<file path="config.mk">
export PLATFORM = ihp-sg13g2
export DESIGN_NAME = mouse_packet_decoder
export DESIGN_NICKNAME = d
export VERILOG_FILES = /design/src/rtl/mouse_packet_decoder.sv
export SDC_FILE = /design/constraint.sdc
export NUM_CORES = 1
export LEC_CHECK = 0
export BUFFER_PORTS_ARGS = -buffer_cell sg13g2_buf_2
export CELL_PAD_IN_SITES_DETAIL_PLACEMENT = 1
export CELL_PAD_IN_SITES_GLOBAL_PLACEMENT = 1
export CORE_ASPECT_RATIO = 0.5
export CORE_UTILIZATION = 42
export CTS_CLUSTER_DIAMETER = 50
export DETAILED_ROUTE_END_ITERATION = 8
export GPL_ROUTABILITY_DRIVEN = 0
export PLACE_DENSITY_LB_ADDON = 0.1
export SLEW_MARGIN = 30
export SYNTH_ARGS = -nofsm -noshare
export SYNTH_HDL_FRONTEND = slang
export SYNTH_SLANG_ARGS = --single-unit
export TNS_END_PERCENT = 100
</file>
<file path="constraint.sdc">
create_clock -name clk -period 1.41 [get_ports clk]
set_input_delay 0.2115 -clock clk [delete_from_list [all_inputs] [get_ports clk]]
set_output_delay 0.2115 -clock clk [all_outputs]
set_load 0.005 [all_outputs]
</file>
<file path="src/rtl/mouse_packet_decoder.sv">
// mouse_packet_decoder
//   Assembles 3-byte PS/2 mouse movement packets (header, X, Y) from the PS/2
//   byte receiver. It registers the motion magnitudes, the direction flags and
//   the left-button state, and pulses mouseReady for one cycle on every
//   completed packet. It resynchronises on header bit3, saturates the
//   magnitudes on the overflow flags, and drops a partial packet when a
//   receiver error occurs or when the gap between bytes is too long.
//
// Ports
//   clk        in   1   system clock
//   rst        in   1   asynchronous active-high reset
//   rxByte     in   8   received byte, valid when rxValid=1
//   rxValid    in   1   byte strobe
//   rxErr      in   1   parity/framing error strobe (wins over rxValid)
//   vx         out  10  |X| of last packet
//   vy         out  9   |Y| of last packet
//   dx         out  1   X sign (1 = leftward)
//   dy         out  1   Y sign (1 = downward)
//   mousepush  out  1   left button of last packet
//   mouseReady out  1   one-cycle strobe: outputs updated
module mouse_packet_decoder #(
  parameter int unsigned TIMEOUT_CYCLES = 2_000_000,
  parameter int unsigned CLAMP          = 255
) (
  input  logic       clk,
  input  logic       rst,
  input  logic [7:0] rxByte,
  input  logic       rxValid,
  input  logic       rxErr,
  output logic [9:0] vx,
  output logic [8:0] vy,
  output logic       dx,
  output logic       dy,
  output logic       mousepush,
  output logic       mouseReady
);

  localparam int unsigned CW = $clog2(TIMEOUT_CYCLES + 1);
  localparam logic [9:0] CLAMP_X = 10'(CLAMP);
  localparam logic [8:0] CLAMP_Y = 9'(CLAMP);

  typedef enum logic [1:0] {B0, B1, B2} state_t;

  state_t        state, state_next;
  logic [7:0]    hdr, xbyte;
  logic [CW-1:0] cnt;
  logic          expire, commit, latch_hdr, latch_x;
  logic [8:0]    x9, y9, xmag, ymag;
  logic [9:0]    vx_new;
  logic [8:0]    vy_new;

  // The bound is hit when this cycle would take the counter to TIMEOUT_CYCLES.
  assign expire = (state != B0) && (cnt == CW'(TIMEOUT_CYCLES - 1));

  always_ff @(posedge clk or posedge rst) begin
    if (rst) state <= B0;
    else     state <= state_next;
  end

  // Priority: rxErr drops everything, then rxValid (wins over an expiring
  // timeout), then the timeout itself.
  always_comb begin
    state_next = state;
    commit     = 1'b0;
    latch_hdr  = 1'b0;
    latch_x    = 1'b0;
    if (rxErr) begin
      state_next = B0;
    end else if (rxValid) begin
      unique case (state)
        B0: if (rxByte[3]) begin
              state_next = B1;
              latch_hdr  = 1'b1;
            end
        B1: begin
              state_next = B2;
              latch_x    = 1'b1;
            end
        B2: begin
              state_next = B0;
              commit     = 1'b1;
            end
        default: state_next = B0;
      endcase
    end else if (expire) begin
      state_next = B0;
    end
  end

  always_ff @(posedge clk or posedge rst) begin
    if (rst) begin
      cnt <= '0;
    end else if (rxValid || rxErr || state_next == B0) begin
      cnt <= '0;
    end else begin
      cnt <= cnt + 1'b1;
    end
  end

  always_ff @(posedge clk or posedge rst) begin
    if (rst) begin
      hdr   <= '0;
      xbyte <= '0;
    end else begin
      if (latch_hdr) hdr   <= rxByte;
      if (latch_x)   xbyte <= rxByte;
    end
  end

  // 9-bit two's complement; negating -256 wraps to 9'h100, which reads as 256.
  always_comb begin
    x9     = {hdr[4], xbyte};
    y9     = {hdr[5], rxByte};
    xmag   = hdr[4] ? (~x9 + 9'd1) : x9;
    ymag   = hdr[5] ? (~y9 + 9'd1) : y9;
    vx_new = hdr[6] ? CLAMP_X : {1'b0, xmag};
    vy_new = hdr[7] ? CLAMP_Y : ymag;
  end

  always_ff @(posedge clk or posedge rst) begin
    if (rst) begin
      vx         <= '0;
      vy         <= '0;
      dx         <= 1'b0;
      dy         <= 1'b0;
      mousepush  <= 1'b0;
      mouseReady <= 1'b0;
    end else begin
      mouseReady <= commit;
      if (commit) begin
        vx        <= vx_new;
        vy        <= vy_new;
        dx        <= hdr[4];
        dy        <= hdr[5];
        mousepush <= hdr[0];
      end
    end
  end

endmodule
</file>
<file path="ihp-sg13g2_excerpts/config.mk">
# From ihp-sg13g2/config.mk (excerpt)
# A value set with ?= is a default, which the design's own settings replace.
export DONT_USE_CELLS += \
sg13g2_lgcp_1 \
sg13g2_sighold \
sg13g2_slgcp_1 \
sg13g2_dfrbp_2
export MIN_ROUTING_LAYER    ?= Metal2
export MAX_ROUTING_LAYER    ?= Metal5
</file>
<file path="ihp-sg13g2_excerpts/tech.lef">
# From ihp-sg13g2/lef/sg13g2_tech.lef (excerpt)
LAYER Metal1
  TYPE ROUTING ;
  DIRECTION HORIZONTAL ;
  PITCH 0.42 ;
  WIDTH 0.16 ;
END Metal1
LAYER Metal2
  TYPE ROUTING ;
  DIRECTION VERTICAL ;
  PITCH 0.48 ;
  WIDTH 0.20 ;
END Metal2
LAYER Metal3
  TYPE ROUTING ;
  DIRECTION HORIZONTAL ;
  PITCH 0.42 ;
  WIDTH 0.20 ;
END Metal3
LAYER Metal4
  TYPE ROUTING ;
  DIRECTION VERTICAL ;
  PITCH 0.48 ;
  WIDTH 0.20 ;
END Metal4
LAYER Metal5
  TYPE ROUTING ;
  DIRECTION HORIZONTAL ;
  PITCH 0.42 ;
  WIDTH 0.20 ;
END Metal5
# From ihp-sg13g2/lef/sg13g2_stdcell.lef (excerpt)
SITE CoreSite
  CLASS CORE ;
  SIZE 0.48 BY 3.78 ;
END CoreSite
</file>
<file path="ihp-sg13g2_excerpts/setRC.tcl">
# From ihp-sg13g2/setRC.tcl (excerpt)
# Resistance in kohm and capacitance in pF, per um of wire. Final timing uses extracted values instead.
set_layer_rc -layer Metal2 -resistance 2.53519E-03 -capacitance 1.69121E-04
set_layer_rc -layer Metal3 -resistance 1.54329E-03 -capacitance 1.82832E-04
set_layer_rc -layer Metal4 -resistance 6.31424E-04 -capacitance 1.66454E-04
set_layer_rc -layer Metal5 -resistance 6.84051E-04 -capacitance 8.57431E-05
set_wire_rc -signal -resistance 2.07259E-03 -capacitance 1.73072E-04
set_wire_rc -clock -resistance 2.48603E-03 -capacitance 1.44812E-04
</file>
<file path="ihp-sg13g2_excerpts/cells.lib">
/* Excerpt of the cell library that the flow read, with its values unchanged. Cells: for some kinds
   of gate, the type with the most instances after synthesis of the first run. Some cells of the
   worst setup path after layout of the first run are included. Some of that path's arcs have their
   delay table, with only the index points near the path's slews and loads. Other cells, attributes
   and tables are omitted. */
/* ihp-sg13g2/lib/sg13g2_stdcell_typ_1p20V_25C.lib */
library (sg13g2_stdcell_typ_1p20V_25C) {
  delay_model : table_lookup;
  capacitive_load_unit (1,pf);
  leakage_power_unit : "1pW";
  time_unit : "1ns";
  voltage_unit : "1V";
  input_threshold_pct_fall : 50;
  input_threshold_pct_rise : 50;
  nom_temperature : 25;
  nom_voltage : 1.2;
  output_threshold_pct_fall : 50;
  output_threshold_pct_rise : 50;
  slew_lower_threshold_pct_fall : 20;
  slew_lower_threshold_pct_rise : 20;
  slew_upper_threshold_pct_fall : 80;
  slew_upper_threshold_pct_rise : 80;
  operating_conditions (sg13g2_stdcell_typ_1p20V_25C) {
    process : 1;
    temperature : 25;
    voltage : 1.2;
  }
  lu_table_template (TIMING_DELAY_7x7ds1) {
    variable_1 : input_net_transition;
    variable_2 : total_output_net_capacitance;
  }
  cell (sg13g2_buf_1) {
    area : 7.2576;
    pin (X) {
      direction : "output";
      function : "A";
      timing () {
        related_pin : "A";
        timing_sense : positive_unate;
        timing_type : combinational;
        cell_fall (TIMING_DELAY_7x7ds1) {
          index_1 ("0.0186, 0.0966, 0.174, 0.3294");
          index_2 ("0.001, 0.0234, 0.039");
          values ( \
            "0.0526983, 0.107891, 0.142774", \
            "0.0854813, 0.142136, 0.177085", \
            "0.105421, 0.163464, 0.198522", \
            "0.132725, 0.194589, 0.229552" \
          );
        }
      }
    }
    pin (A) {
      direction : "input";
      capacitance : 0.00226339;
      rise_capacitance : 0.00229273;
      fall_capacitance : 0.00223405;
    }
  }
  cell (sg13g2_buf_2) {
    area : 9.072;
    pin (X) {
      direction : "output";
      function : "A";
      timing () {
        related_pin : "A";
        timing_sense : positive_unate;
        timing_type : combinational;
        cell_rise (TIMING_DELAY_7x7ds1) {
          index_1 ("0.0186, 0.0966, 0.174");
          index_2 ("0.001, 0.0468");
          values ( \
            "0.0560683, 0.126202", \
            "0.0935084, 0.164723", \
            "0.117733, 0.190429" \
          );
        }
      }
    }
    pin (A) {
      direction : "input";
      capacitance : 0.00261926;
      rise_capacitance : 0.002663;
      fall_capacitance : 0.00257552;
    }
  }
  cell (sg13g2_dfrbpq_1) {
    area : 48.9888;
    cell_leakage_power : 510.516;
    pin (Q) {
      direction : "output";
      function : "IQ";
      timing () {
        related_pin : "CLK";
        timing_sense : non_unate;
        timing_type : rising_edge;
        cell_rise (TIMING_DELAY_7x7ds1) {
          index_1 ("0.0186, 0.0966");
          index_2 ("0.0234, 0.039");
          values ( \
            "0.221556, 0.264872", \
            "0.259702, 0.303134" \
          );
        }
      }
    }
    pin (CLK) {
      direction : "input";
      capacitance : 0.00276968;
      rise_capacitance : 0.00296935;
      fall_capacitance : 0.00253673;
    }
    pin (D) {
      direction : "input";
      capacitance : 0.00141962;
      rise_capacitance : 0.00140953;
      fall_capacitance : 0.00142972;
    }
    pin (RESET_B) {
      direction : "input";
      capacitance : 0.00508666;
      rise_capacitance : 0.00509659;
      fall_capacitance : 0.00507838;
    }
    ff (IQ,IQN) {
      clear : "RESET_B'";
      clocked_on : "CLK";
      next_state : "D";
    }
  }
  cell (sg13g2_inv_1) {
    area : 5.4432;
    cell_leakage_power : 63.0032;
    pin (Y) {
      direction : "output";
      function : "!(A)";
    }
    pin (A) {
      direction : "input";
      capacitance : 0.00286745;
      rise_capacitance : 0.0029192;
      fall_capacitance : 0.00281571;
    }
  }
  cell (sg13g2_nand2_1) {
    area : 7.2576;
    cell_leakage_power : 81.2456;
    pin (Y) {
      direction : "output";
      function : "!(A*B)";
    }
    pin (A) {
      direction : "input";
      capacitance : 0.00288593;
      rise_capacitance : 0.00292764;
      fall_capacitance : 0.00284422;
    }
    pin (B) {
      direction : "input";
      capacitance : 0.00297812;
      rise_capacitance : 0.00309603;
      fall_capacitance : 0.0028602;
    }
  }
  cell (sg13g2_nand4_1) {
    area : 10.8864;
    pin (Y) {
      direction : "output";
      function : "!(A*B*C*D)";
      timing () {
        related_pin : "A";
        timing_sense : negative_unate;
        timing_type : combinational;
        cell_fall (TIMING_DELAY_7x7ds1) {
          index_1 ("0.0966, 0.174");
          index_2 ("0.001, 0.0234");
          values ( \
            "0.0832838, 0.269501", \
            "0.101703, 0.302745" \
          );
        }
      }
    }
    pin (A) {
      direction : "input";
      capacitance : 0.00287103;
      rise_capacitance : 0.00290247;
      fall_capacitance : 0.00283958;
    }
    pin (B) {
      direction : "input";
      capacitance : 0.00301034;
      rise_capacitance : 0.00310698;
      fall_capacitance : 0.00291369;
    }
    pin (C) {
      direction : "input";
      capacitance : 0.00302907;
      rise_capacitance : 0.00313842;
      fall_capacitance : 0.00291972;
    }
    pin (D) {
      direction : "input";
      capacitance : 0.00299934;
      rise_capacitance : 0.00312127;
      fall_capacitance : 0.00287742;
    }
  }
  cell (sg13g2_nor2_1) {
    area : 7.2576;
    cell_leakage_power : 82.9235;
    pin (Y) {
      direction : "output";
      function : "!(A+B)";
      timing () {
        related_pin : "A";
        timing_sense : negative_unate;
        timing_type : combinational;
        cell_fall (TIMING_DELAY_7x7ds1) {
          index_1 ("0.0966, 0.174");
          index_2 ("0.001, 0.0234");
          values ( \
            "0.0514367, 0.123247", \
            "0.0665129, 0.158645" \
          );
        }
      }
    }
    pin (A) {
      direction : "input";
      capacitance : 0.00304068;
      rise_capacitance : 0.00301218;
      fall_capacitance : 0.00306918;
    }
    pin (B) {
      direction : "input";
      capacitance : 0.00291906;
      rise_capacitance : 0.00299277;
      fall_capacitance : 0.00284534;
    }
  }
  cell (sg13g2_nor3_2) {
    area : 16.3296;
    pin (Y) {
      direction : "output";
      function : "!(A+B+C)";
      timing () {
        related_pin : "B";
        timing_sense : negative_unate;
        timing_type : combinational;
        cell_rise (TIMING_DELAY_7x7ds1) {
          index_1 ("0.0186, 0.0966, 0.174");
          index_2 ("0.001, 0.0468, 0.078");
          values ( \
            "0.0646975, 0.269395, 0.406645", \
            "0.0892436, 0.298488, 0.43628", \
            "0.103805, 0.324675, 0.46273" \
          );
        }
      }
    }
    pin (A) {
      direction : "input";
      capacitance : 0.00575969;
      rise_capacitance : 0.00569391;
      fall_capacitance : 0.00582547;
    }
    pin (B) {
      direction : "input";
      capacitance : 0.0057518;
      rise_capacitance : 0.00575015;
      fall_capacitance : 0.00575344;
    }
    pin (C) {
      direction : "input";
      capacitance : 0.00557185;
      rise_capacitance : 0.00574315;
      fall_capacitance : 0.00540054;
    }
  }
  cell (sg13g2_xnor2_1) {
    area : 14.5152;
    cell_leakage_power : 194.767;
    pin (Y) {
      direction : "output";
      function : "!(A^B)";
    }
    pin (A) {
      direction : "input";
      capacitance : 0.00562179;
      rise_capacitance : 0.00565498;
      fall_capacitance : 0.0055886;
    }
    pin (B) {
      direction : "input";
      capacitance : 0.00508831;
      rise_capacitance : 0.00510961;
      fall_capacitance : 0.00506701;
    }
  }
}
</file>
# Use of the excerpt's cells after synthesis of the first run
[synth_cell_usage]
columns = ["cell", "n", "area_um2"]
rows = [
  ["dfrbpq_1", 58, 2841.4],
  ["nor2_1", 26, 188.7],
  ["inv_1", 23, 125.2],
  ["xnor2_1", 17, 246.8],
  ["nand2_1", 16, 116.1],
  ["nand4_1", 6, 65.3],
  ["buf_1", 6, 43.5],
  ["nor3_2", 1, 16.3],
  ["types not in the excerpt (21)", 112, 1342.4],
  ["all cells", 265, 4985.7],
]

# Slew, load and delay along the final worst setup path of the first run
# Loads are pin plus wire capacitance. Wire resistance can move a delay away from a plain table lookup.
[layout_path_start]
path_kind = "flip-flop to flip-flop"
launch_clock_arrival_ns = 0.2905
[layout_path_arcs]
columns = ["cell", "arc", "edges", "wire_delay_in_ns", "in_slew_ns", "load_cap_pF", "cell_delay_ns", "out_arrival_ns"]
rows = [
  ["dfrbpq_1", "CLK->Q", "rise->rise", 0.0000, 0.0259, 0.0249, 0.2291, 0.5196],
  ["nand4_1", "B->Y", "rise->fall", 0.0002, 0.1069, 0.0120, 0.1911, 0.7109],
  ["buf_1", "A->X", "fall->fall", 0.0001, 0.1697, 0.0147, 0.1398, 0.8508],
  ["nor3_2", "B->Y", "fall->rise", 0.0000, 0.0570, 0.0094, 0.1149, 0.9658],
  ["nand4_1", "A->Y", "rise->fall", 0.0001, 0.1074, 0.0098, 0.1598, 1.1257],
  ["nand2b_1", "B->Y", "fall->rise", 0.0001, 0.1464, 0.0119, 0.1075, 1.2334],
  ["buf_2", "A->X", "rise->rise", 0.0001, 0.0825, 0.0462, 0.1563, 1.3898],
  ["nor2_1", "A->Y", "rise->fall", 0.0008, 0.1022, 0.0058, 0.0684, 1.4590],
]
[layout_capture]
arrival_ns = 1.4591
required_time_ns = 1.5832
setup_slack_ns = 0.1242

==> impl_results.md, run 1 <==
* Status: complete, but fails checks
* Failing checks: fanout limit
* Sw power at 0.000928 W
* Cts hold-fix bufs at 0
* Tap Count at 0
* Mapped Area at 0.00499 sq mm
* R2R Path Start: cnt[1]
* Logic pwr share at 8.1%
* Pins Over Slew Limit at 0
* Worst-path fanout max at 8
* Vias at 1997
* Top Layer Used: Metal4
* Worst reg2reg path depth at 7
* Flop pwr share at 48.4%
* Area contributors post-synth: dfrbpq_1 (57%), xnor2_1 (4.9%), xor2_1 (4.9%)
* Skew final at 0.00479 ns
* I/O pin count at 35
* DRT Wirelength at 8590 microns
* RSZ-0062 raised after global routing: false
* Worst setup path endpoint: cnt[17]
* Internal at 0.00441 W
* Top-area cell type share of the netlist area at 57.0%
* Critical Path End Type: flip-flop
* Clock Tree Buf Depth at 2
* Setup TNS at 0 ns
* Worst min-delay path category: input port to flip-flop
* Worst Path Required at 1.58 ns
* Sw frac at 17.4%
* Initial antenna violation count at 0
* Placed Cells at 317
* Hpwl dp at 6410 microns
* FF+latch count, synth at 58
* CP Launch Type: flip-flop
* Tightest Pin Transition at 0.246 ns
* TritonCTS clock tree: built
* Clock transition at path regs at 0.03 ns
* DR WL Metal3 at 3640 microns
* Grt ovf at 0
* Clock share of power at 43.5%
* Fin. Hold Viols at 0
* WHS Path Cells at 2
* Reg2reg setup slack at 0.12 ns
* NumNets Final at 349
* Yosys Warn Count at 1
* Seq/Total Area, Yosys at 57.0%
* Synth Flop Type: dfrbpq_1
* Root buf cell: buf_8
* DRT antenna net count at 0
* Synthesized Nets at 277
* Arr. time, crit path at 1.46 ns
* GRT Overall Usage at 6.22%
* Crit Path Category: flip-flop to flip-flop
* R2R Path End: cnt[17]
* Die Width at 189 microns
* Max Clock Freq at 778 MHz
* Wl on Metal2 at 4920 microns
* Tmin final at 1.29 ns
* Worst hold slack at 0.0580 ns
* Pre-CTS WS at 0.106 ns
* Worst skew pair latency at 0.29 ns
* Power Density at 862 mW/mm^2
* Vias in the first global route at 2240
* Die Ht at 112 microns
* Synth Instances at 265
* Placement Cell Area at 0.00540 sq mm
* Avg Vias per Cell at 5.86
* Unique cell type count in the Yosys netlist at 29
* Core Rows at 20
* 1st-iter DRT viols at 132
* Initial Utilization at 42.9%
* Layout cell share with drive strength beyond 1 at 18.8%
* Final setup margin at 0.124 ns
* Non-filler cells, final at 341
* Clock Sinks at 58
* Max VDD drop at 9.63 mV
* First-pass GRT wire length at 14500 microns
* Largest net degree at the start of global routing at 17
* TritonCTS Buffers at 17
* WL Metal4 at 24 microns
* Mapped Avg Cell Area at 18.8 sq um
* Final setup viols at 0
* Area Overhead vs Synth at 24.2%
* Die area at 0.0212 sq mm
* N_diodes at 0
* H-tree depth at 4
* Worst Setup SP: cnt[1]
* Max-Cap Viols at 0
* Pins over their fanout limit at 1
* Final period util at 91.2%
* Drt wl/cell at 25.2 microns
* Leakage at 349 nW
* TritonRoute pass-1 iters at 4
* Design area at 0.00619 sq mm
* Post-synth top area cell: dfrbpq_1
* Worst slew margin at 90.2%
* Core box area at 0.0116 sq mm
* Port bufs at 33
* # DRC at 0
==> placed cells by master (no fill, tap or decap) <==
cell type	synthesis	routed
inv_2	0	1
nand4_1	6	6
buf_1	6	21
nor4_1	2	2
o21ai_1	13	13
a22oi_1	8	8
nand3_1	9	9
inv_1	23	28
and4_1	2	2
nand2_1	16	16
buf_16	0	16
xor2_1	17	17
buf_2	0	40
or3_1	2	2
dfrbpq_1	58	58
and2_1	1	1
nand2b_1	4	4
a21o_1	1	1
buf_8	2	1
mux2_1	13	13
and3_1	2	2
nor2_1	26	26
nor3_2	1	1
a21oi_1	9	9
tielo	1	1
or4_1	2	2
xnor2_1	17	17
nor2b_1	3	3
nor4_2	2	2
or2_1	2	2
nor2_2	3	3
nor3_1	14	14
==> through the flow <==
stage	power [W]	utilization, %
final	0.00534	53.3
after global routing	0.00555	53.3
after CTS	0.00540	53.3
after detailed placement	0.00305	46.5
after global placement	0.00304	46.5
after floorplan	0.00285	-
==> cell usage after synthesis, drive strengths merged (3+ instances only) <==
library cell  number
dfrbpq            58
nor2              29
inv               23
xnor2             17
xor2              17
nand2             16
nor3              15
mux2              13
o21ai             13
a21oi              9
nand3              9
a22oi              8
buf                8
nand4              6
nand2b             4
nor4               4
nor2b              3
==> worst min-delay path by stage <==
stage               startpoint  endpoint  slack [ns]
floorplan                rxErr  state[1]        0.27
global placement         vy[8]     vy[8]        0.28
detailed placement       vx[1]     vx[1]        0.28
CTS                      rxErr  state[1]        0.04
global route             rxErr  state[1]        0.05
finish                   rxErr  state[1]        0.06
==> what timing repair did <==
action                     4_1_cts  5_1_grt
setup endpoints to repair        0       13
setup buffers                    0        1
resized for setup                0        1
==> metal layers <==
layer | global-route usage (%) | up-vias
Metal3 | 9.28 | 8
Metal4 | 0 | 0
Metal1 | - | 1088
Metal2 | 16.6 | 901
Metal5 | 0 | -
==> worst max-delay path, stage by stage (launching register included) <==
cell      delay (ns)
dfrbpq_1        0.23
nand4_1         0.19
buf_1           0.14
nor3_2          0.11
nand4_1         0.16
nand2b_1        0.11
buf_2           0.16
nor2_1          0.07
==> sequential cells by signal, summed over array words and instances, names as in the netlist <==
name        cells
cnt            21
dy              1
xbyte           8
state           2
dx              1
vy              9
mouseReady      1
vx              9
mousepush       1
hdr             5
==> power groups by stage <==
stage	Combinational, W	Sequential, W	Clock [W]
2_1_floorplan	0.000270	0.00258	0
3_3_place_gp	0.000435	0.00260	0
3_5_place_dp	0.000440	0.00261	0
4_1_cts	0.000441	0.00259	0.00237
5_1_grt	0.000489	0.00261	0.00244
6_report	0.000431	0.00259	0.00232
==> cell type report <==
| class | instances | area, sq um |
|---|---|---|
| fill | 747 | 5420 |
| sequential | 58 | 2840 |
| multi-input combinational | 175 | 1920 |
| clock buffer | 17 | 749 |
| timing repair buffer | 61 | 515 |
| inverter | 23 | 127 |
| clock inverter | 6 | 32.7 |
| tie | 1 | 7.26 |
==> cells by family (layout without fill, tap and decap cells) <==
family | after synthesis | in the layout | share of synthesized area, %
DFF | 58 | 58 | 57.0
other | 1 | 1 | 0.146
AOI/OAI and AO/OA | 31 | 31 | 6.00
and+or+nand+nor | 97 | 97 | 17.9
xor gates and xnor gates | 34 | 34 | 9.90
buffers and inverters | 31 | 107 | 4.33
muxes | 13 | 13 | 4.73
Power figures use the tool's default switching activity.
==> inputs of run 2 (changes only) <==
- PLACE_DENSITY: not set -> 0.85
- PLACE_DENSITY_LB_ADDON: 0.1 -> not set
==> run 2 against run 1 <==
Net effect:
- die area is the same
- first-iteration DRC count grew 9.1%
- register-to-register slack gained 0.04 ns
- design area grew 0.64%
- via count grew 6.3%
- combinational power grew 4%
- the flow still finishes with violations (fanout limit)
==> impl_results.md, run 2 (synthesis gave the netlist of run 1 again) <==
* Status: complete, but fails checks
* Failing checks: fanout limit
* Largest registers: cnt x21, vx x9, vy x9
* CP Launch Type: flip-flop
* First-pass GRT wire length at 15400 microns (+6.0%)
* Worst skew pair latency at 0.29 ns (about the same)
* Hpwl dp at 6900 microns (+7.7%)
* Vias at 2122 (+6.3%)
* Core box area at 0.0116 sq mm (unchanged)
* Hold EP: state[1]
* Port bufs at 33 (unchanged)
* R2R Path Start: cnt[0]
* Power Density at 865 mW/mm^2 (+0.29%)
* Pins over their fanout limit at 1 (unchanged)
* NumNets Final at 354 (+1.4%)
* Root buf cell: buf_8
* Leakage at 345 nW (-1.4%)
* WP buf/inv at 2 (unchanged)
* Max VDD drop at 10.8 mV (+12%)
* Skew final at 0.00285 ns (-0.00194 ns)
* Clock Sinks at 58 (unchanged)
* Fin. Hold Viols at 0 (unchanged)
* Final period util at 88.6% (-2.6 points)
* RSZ-0062 raised after global routing: false
* Storage cell area at 0.00284 sq mm (unchanged)
* Arr. time, crit path at 1.42 ns (-0.04 ns)
* Top reg by flops: cnt
* Core Rows at 20 (unchanged)
* Initial Utilization at 42.9% (unchanged)
* GRT Overall Usage at 6.60% (+0.38 points)
* Max Clock Freq at 801 MHz (+3.0%)
* Die area at 0.0212 sq mm (unchanged)
* Worst slew margin at 90.7% (+0.56 points)
* TritonCTS clock tree: built
* Worst-path fanout max at 7 (-1)
* Final setup viols at 0 (unchanged)
* Setup TNS at 0 ns (unchanged)
* Core Util, Final at 53.7% (+0.34 points)
* Logic pwr share at 8.3% (+0.2 points)
* Pins Over Slew Limit at 0 (unchanged)
* Sw frac at 18.1% (+0.77 points)
* Flop pwr share at 48.2% (-0.2 points)
* Clock transition at path regs at 0.03 ns (about the same)
* Most used cell, CP: nand4_1
* DRT antenna net count at 0 (unchanged)
* TritonRoute pass-1 iters at 4 (unchanged)
* Layout cell share with drive strength beyond 1 at 18.2% (-0.56 points)
* Max-Cap Viols at 0 (unchanged)
* Vias in the first global route at 2280 (+1.8%)
* Fill count at 742 (-0.67%)
* R2R Path End: cnt[14]
* Sw power at 0.000978 W (+5.4%)
* Largest net degree at the start of global routing at 17 (unchanged)
* Clock share of power at 43.5% (about the same)
* Tap Count at 0 (unchanged)
* Tightest Pin Transition at 0.232 ns (-0.0139 ns)
* DRT Wirelength at 9700 microns (+13%)
* TritonCTS Buffers at 17 (unchanged)
* Multi-input gate area in the final layout at 0.00192 sq mm (unchanged)
* HP Start: rxErr
* Initial antenna violation count at 0 (unchanged)
* 1st-iter DRT viols at 144 (+9.1%)
* Grt ovf at 0 (unchanged)
* CP max-delay cell: dfrbpq_1
* Worst hold slack at 0.0635 ns (+0.00550 ns)
* Critical path cell sequence: nand4_1 -> buf_2 -> nor3_2 -> nand4_1 -> nand2b_1 -> buf_4 -> nor2_1
* Reg2reg setup slack at 0.16 ns (+0.04 ns)
* Avg Vias per Cell at 6.13 (+4.7%)
* WHS Path Cells at 2 (unchanged)
* Crit-path max cell delay at 0.24 ns (about the same)
* Clock Tree Buf Depth at 2 (unchanged)
* I/O pin count at 35 (unchanged)
* Tmin final at 1.25 ns (-0.0369 ns)
* Die Width at 189 microns (unchanged)
* Crit path max-delay family: simple AND/OR/NAND/NOR gates
* N_diodes at 0 (unchanged)
* Die Ht at 112 microns (unchanged)
* Internal at 0.00441 W (about the same)
* Worst Path Required at 1.58 ns (about the same)
* Area Overhead vs Synth at 25.0%
* Most common cell after layout, fill and taps aside: dfrbpq_1
* Crit Path Category: flip-flop to flip-flop
* Commonest non-fill, non-tap cells in the layout: dfrbpq_1 (58), buf_2 (38), inv_1 (28)
* Critical Path End Type: flip-flop
* Worst min-delay path category: input port to flip-flop
* # DRC at 0 (unchanged)
* Max FFs per register at 21 (unchanged)
* Drt wl/cell at 28.0 microns (+11%)
* H-tree depth at 4 (unchanged)
* Worst reg2reg path depth at 7 (unchanged)
[run 2: cell count changes in the layout (fill, tap and decap cells not counted), sizes merged]
cell	before	now
buf	78	83
[run 2: worst register-to-register path, stage by stage (launching register included)]
cell	delay, ns
dfrbpq_1	0.24
nand4_1	0.15
buf_2	0.14
nor3_2	0.12
nand4_1	0.17
nand2b_1	0.12
buf_4	0.15
nor2_1	0.05
[run 2: cell type report]
| type | count | area share, % |
|---|---|---|
| Multi-Input combinational cell | 175 | 30.8 |
| Sequential cell | 58 | 45.6 |
| Clock inverter | 6 | 0.524 |
| Clock buffer | 17 | 12.0 |
| Timing Repair Buffer | 66 | 8.91 |
| Inverter | 23 | 2.04 |
| Tie cell | 1 | 0.116 |
[run 2: layer usage]
| layer | vias up | share of wire, % | routed length, microns | global-route usage, % |
|---|---|---|---|---|
| Metal5 | - | 0 | 0 | 0 |
| Metal4 | 0 | 2.1 | 205 | 0.110 |
| Metal3 | 34 | 39 | 3750 | 9.23 |
| Metal2 | 986 | 59 | 5740 | 18.4 |
| Metal1 | 1102 | - | - | - |
[run 2: metrics by stage]
step | worst slack (ns) | cell area, sq um | std cells | power [W]
after global routing | 0.0235 | 6230 | 346 | 0.00557
after CTS | 0.0209 | 6190 | 342 | 0.00543
after global placement | 0.215 | 5410 | 319 | 0.00303
after detailed placement | 0.0738 | 5410 | 319 | 0.00306
after floorplan | 0.193 | 4990 | 265 | 0.00285
final | 0.161 | 6230 | 346 | 0.00539
[run 2: power groups by stage]
stage / combinational, W / clock (W) / sequential [W]
2_1_floorplan: 0.000270 / 0 / 0.00258
3_3_place_gp: 0.000432 / 0 / 0.00260
3_5_place_dp: 0.000441 / 0 / 0.00261
4_1_cts: 0.000456 / 0.00237 / 0.00260
5_1_grt: 0.000507 / 0.00245 / 0.00262
6_report: 0.000447 / 0.00235 / 0.00260
[run 2: repair_timing]
action | in CTS | in global routing
gates resized for setup | 0 | 4
setup endpoints to repair | 0 | 19
hold buffers | 0 | 0
setup buffers | 0 | 4
[run 2: worst max-delay path by stage]
stage / start / to / slack [ns] / cells past startpoint
after floorplan: cnt[0] / cnt[18] / 0.19 / 5
after global placement: cnt[0] / cnt[18] / 0.21 / 5
after detailed placement: cnt[0] / cnt[2] / 0.07 / 7
after CTS: cnt[0] / cnt[2] / 0.02 / 7
after global routing: cnt[0] / cnt[2] / 0.02 / 7
final: cnt[0] / cnt[14] / 0.16 / 7
==> inputs of run 3 (changes only) <==
- REMOVE_ABC_BUFFERS: not set -> 1
==> run 3 against run 2 <==
Net effect:
- the run still ends with fanout limit unresolved
- final cell count fell by 1.2%
- critical endpoint is now cnt[18]
- clock power barely moved
- fmax is 2.3% lower
- combinational power rose by 2%
- largest cell class unchanged
- register-to-register slack lost 0.03 ns
- sequential power about the same
- count of clock-buffer cells in the layout unchanged
- clock skew about the same
- sequential share of layout area rose by 0.32 points
- die area stayed put
- via count up 0.38%
- worst hold slack better by 0.0013 ns
==> impl_results.md, run 3 (synthesis gave the netlist of run 1 again) <==
* N_diodes at 0 (unchanged)
* Internal at 0.00441 W (about the same)
* Post-CTS Setup Inserts at 0 (unchanged)
* GRT Overall Usage at 6.59% (-0.0094 points)
* Initial Utilization at 42.9% (unchanged)
* Tightest Pin Transition at 0.322 ns (+0.0900 ns)
* Clock transition at path regs at 0.03 ns (about the same)
* Worst skew pair latency at 0.29 ns (about the same)
* Max FFs per register at 21 (unchanged)
* TritonCTS clock tree: built
* TritonRoute pass-1 iters at 4 (unchanged)
* Max-Cap Viols at 0 (unchanged)
* Top reg by flops: cnt
* Top Layer Used: Metal4
* DR WL Metal3 at 3660 microns (-2.3%)
* Overall Power at 0.00540 W (about the same)
* Pre-CTS WS at 0.114 ns (+0.0405 ns)
* Tmin final at 1.28 ns (+0.0298 ns)
* Clock Tree Buf Depth at 2 (unchanged)
* RSZ-0062 raised after global routing: false
* Sw frac at 18.2% (+0.086 points)
* Largest net degree at the start of global routing at 17 (unchanged)
* Wl on Metal2 at 5730 microns (-0.28%)
* DRT antenna net count at 0 (unchanged)
* Worst Setup SP: cnt[0]
* Most common cell after layout, fill and taps aside: dfrbpq_1
* DRT Wirelength at 9590 microns (-1.1%)
* CP Launch Type: flip-flop
* Final setup margin at 0.131 ns (-0.0298 ns)
* Flop pwr share at 48.2% (about the same)
* Most used cell, CP: nand4_1
* Reg2reg setup slack at 0.13 ns (-0.03 ns)
* Root buf cell: buf_8
* Max Clock Freq at 782 MHz (-2.3%)
* Critical Path End Type: flip-flop
* Clock Sinks at 58 (unchanged)
* Core Rows at 20 (unchanged)
* First-pass GRT wire length at 15500 microns (+0.85%)
* Vias in the first global route at 2296 (+0.70%)
* Commonest non-fill, non-tap cells in the layout: dfrbpq_1 (58), buf_2 (35), inv_1 (29)
* Core box area at 0.0116 sq mm (unchanged)
* Core Util, Final at 53.3% (-0.38 points)
* Initial antenna violation count at 0 (unchanged)
* Failing checks: fanout limit
* Worst min-delay path category: input port to flip-flop
* R2R Path Start: cnt[0]
* Worst setup path endpoint: cnt[18]
* Final setup viols at 0 (unchanged)
* 1st-iter DRT viols at 111 (-23%)
* Vias at 2130 (+0.38%)
* R2R Path End: cnt[18]
* Grt ovf at 0 (unchanged)
* NumNets Final at 350 (-1.1%)
* # DRC at 0 (unchanged)
* Die area at 0.0212 sq mm (unchanged)
* Final period util at 90.7% (+2.1 points)
* Skew final at 0.00299 ns (+0.000143 ns)
* Clock share of power at 43.4% (about the same)
* Drt wl/cell at 28.0 microns (about the same)
* Worst-path fanout max at 8 (+1)
* Status: complete, but fails checks
* Sw power at 0.000984 W (+0.56%)
* Crit Path Category: flip-flop to flip-flop
* Largest registers: cnt x21, vx x9, vy x9
* Fin. Hold Viols at 0 (unchanged)
* Die Ht at 112 microns (unchanged)
* Logic pwr share at 8.5% (+0.2 points)
* Setup TNS at 0 ns (unchanged)
* WL Metal4 at 197 microns (-3.9%)
* Worst reg2reg path depth at 6 (-1)
* Critical path cell sequence: nand4_1 -> buf_1 -> nor4_2 -> nand4_1 -> xor2_1 -> nor2_2
* Die Width at 189 microns (unchanged)
* Pins over their fanout limit at 1 (unchanged)
* Worst Path Required at 1.58 ns (about the same)
* Max VDD drop at 10.1 mV (-6.4%)
* Layout cell share with drive strength beyond 1 at 17.0% (-1.2 points)
* Arr. time, crit path at 1.45 ns (+0.03 ns)
* I/O pin count at 35 (unchanged)
* TritonCTS Buffers at 17 (unchanged)
* CP max-delay cell: nor4_2
* Hpwl dp at 6640 microns (-3.7%)
* Area Overhead vs Synth at 24.2%
* Tap Count at 0 (unchanged)
* Power Density at 872 mW/mm^2 (+0.79%)
* Worst slew margin at 87.2% (-3.6 points)
* Port bufs at 33 (unchanged)
* Worst hold slack at 0.0648 ns (+0.00132 ns)
* H-tree depth at 4 (unchanged)
* Leakage at 348 nW (+0.89%)
* Pins Over Slew Limit at 0 (unchanged)
* Avg Vias per Cell at 6.23 (+1.6%)
* Crit-path max cell delay at 0.27 ns (+0.03 ns)
[run 3: changes by cell type in the layout (fill, tap and decap cells not counted), sizes merged]
cell | before | now
buf | 83 | 79
[run 3: critical path, delay by kind of cell (launching register included)]
family / cells / cell delay, ns
flip-flops: 1 / 0.24
XOR/XNOR: 1 / 0.14
AND/OR/NAND/NOR: 4 / 0.64
buffers and inverters: 1 / 0.13
[run 3: cell type report]
class / count / area (sq um)
multi-input combinational: 175 / 1920
clock buffer: 17 / 749
inverter: 23 / 125
tie: 1 / 7.26
sequential: 58 / 2840
clock inverter: 6 / 32.7
timing repair buffer: 62 / 513
fill: 732 / 5420
[run 3: worst min path at each step]
stage	start	end	cells past startpoint
after global placement	vy[8]	vy[8]	2
after CTS	rxErr	state[1]	2
after floorplan	rxErr	state[1]	1
final	rxErr	state[1]	2
after global routing	rxErr	state[1]	2
after detailed placement	vx[1]	vx[1]	2
[run 3: stage by stage]
stage	cell area, sq um	instances
final	6190	342
after global routing	6190	342
after CTS	6190	342
after detailed placement	5410	319
after global placement	5410	319
after floorplan	4900	257
[run 3: timing repair]
item                       4_1_cts  5_1_grt
hold buffers                     0        0
setup endpoints to repair        0        1
gates resized for setup          0        0
[run 3: per-layer routing]
metal | vias to the layer above | GRT usage [%]
Metal1 | 1087 | -
Metal2 | 1005 | 19.1
Metal3 | 38 | 8.76
Metal4 | 0 | 0
Metal5 | - | 0
[run 3: power by group through the flow]
stage	Sequential (W)	Clock (W)	Combinational, W
2_1_floorplan	0.00259	0	0.000257
3_3_place_gp	0.00260	0	0.000426
3_5_place_dp	0.00261	0	0.000448
4_1_cts	0.00260	0.00238	0.000465
5_1_grt	0.00262	0.00246	0.000507
6_report	0.00260	0.00234	0.000457
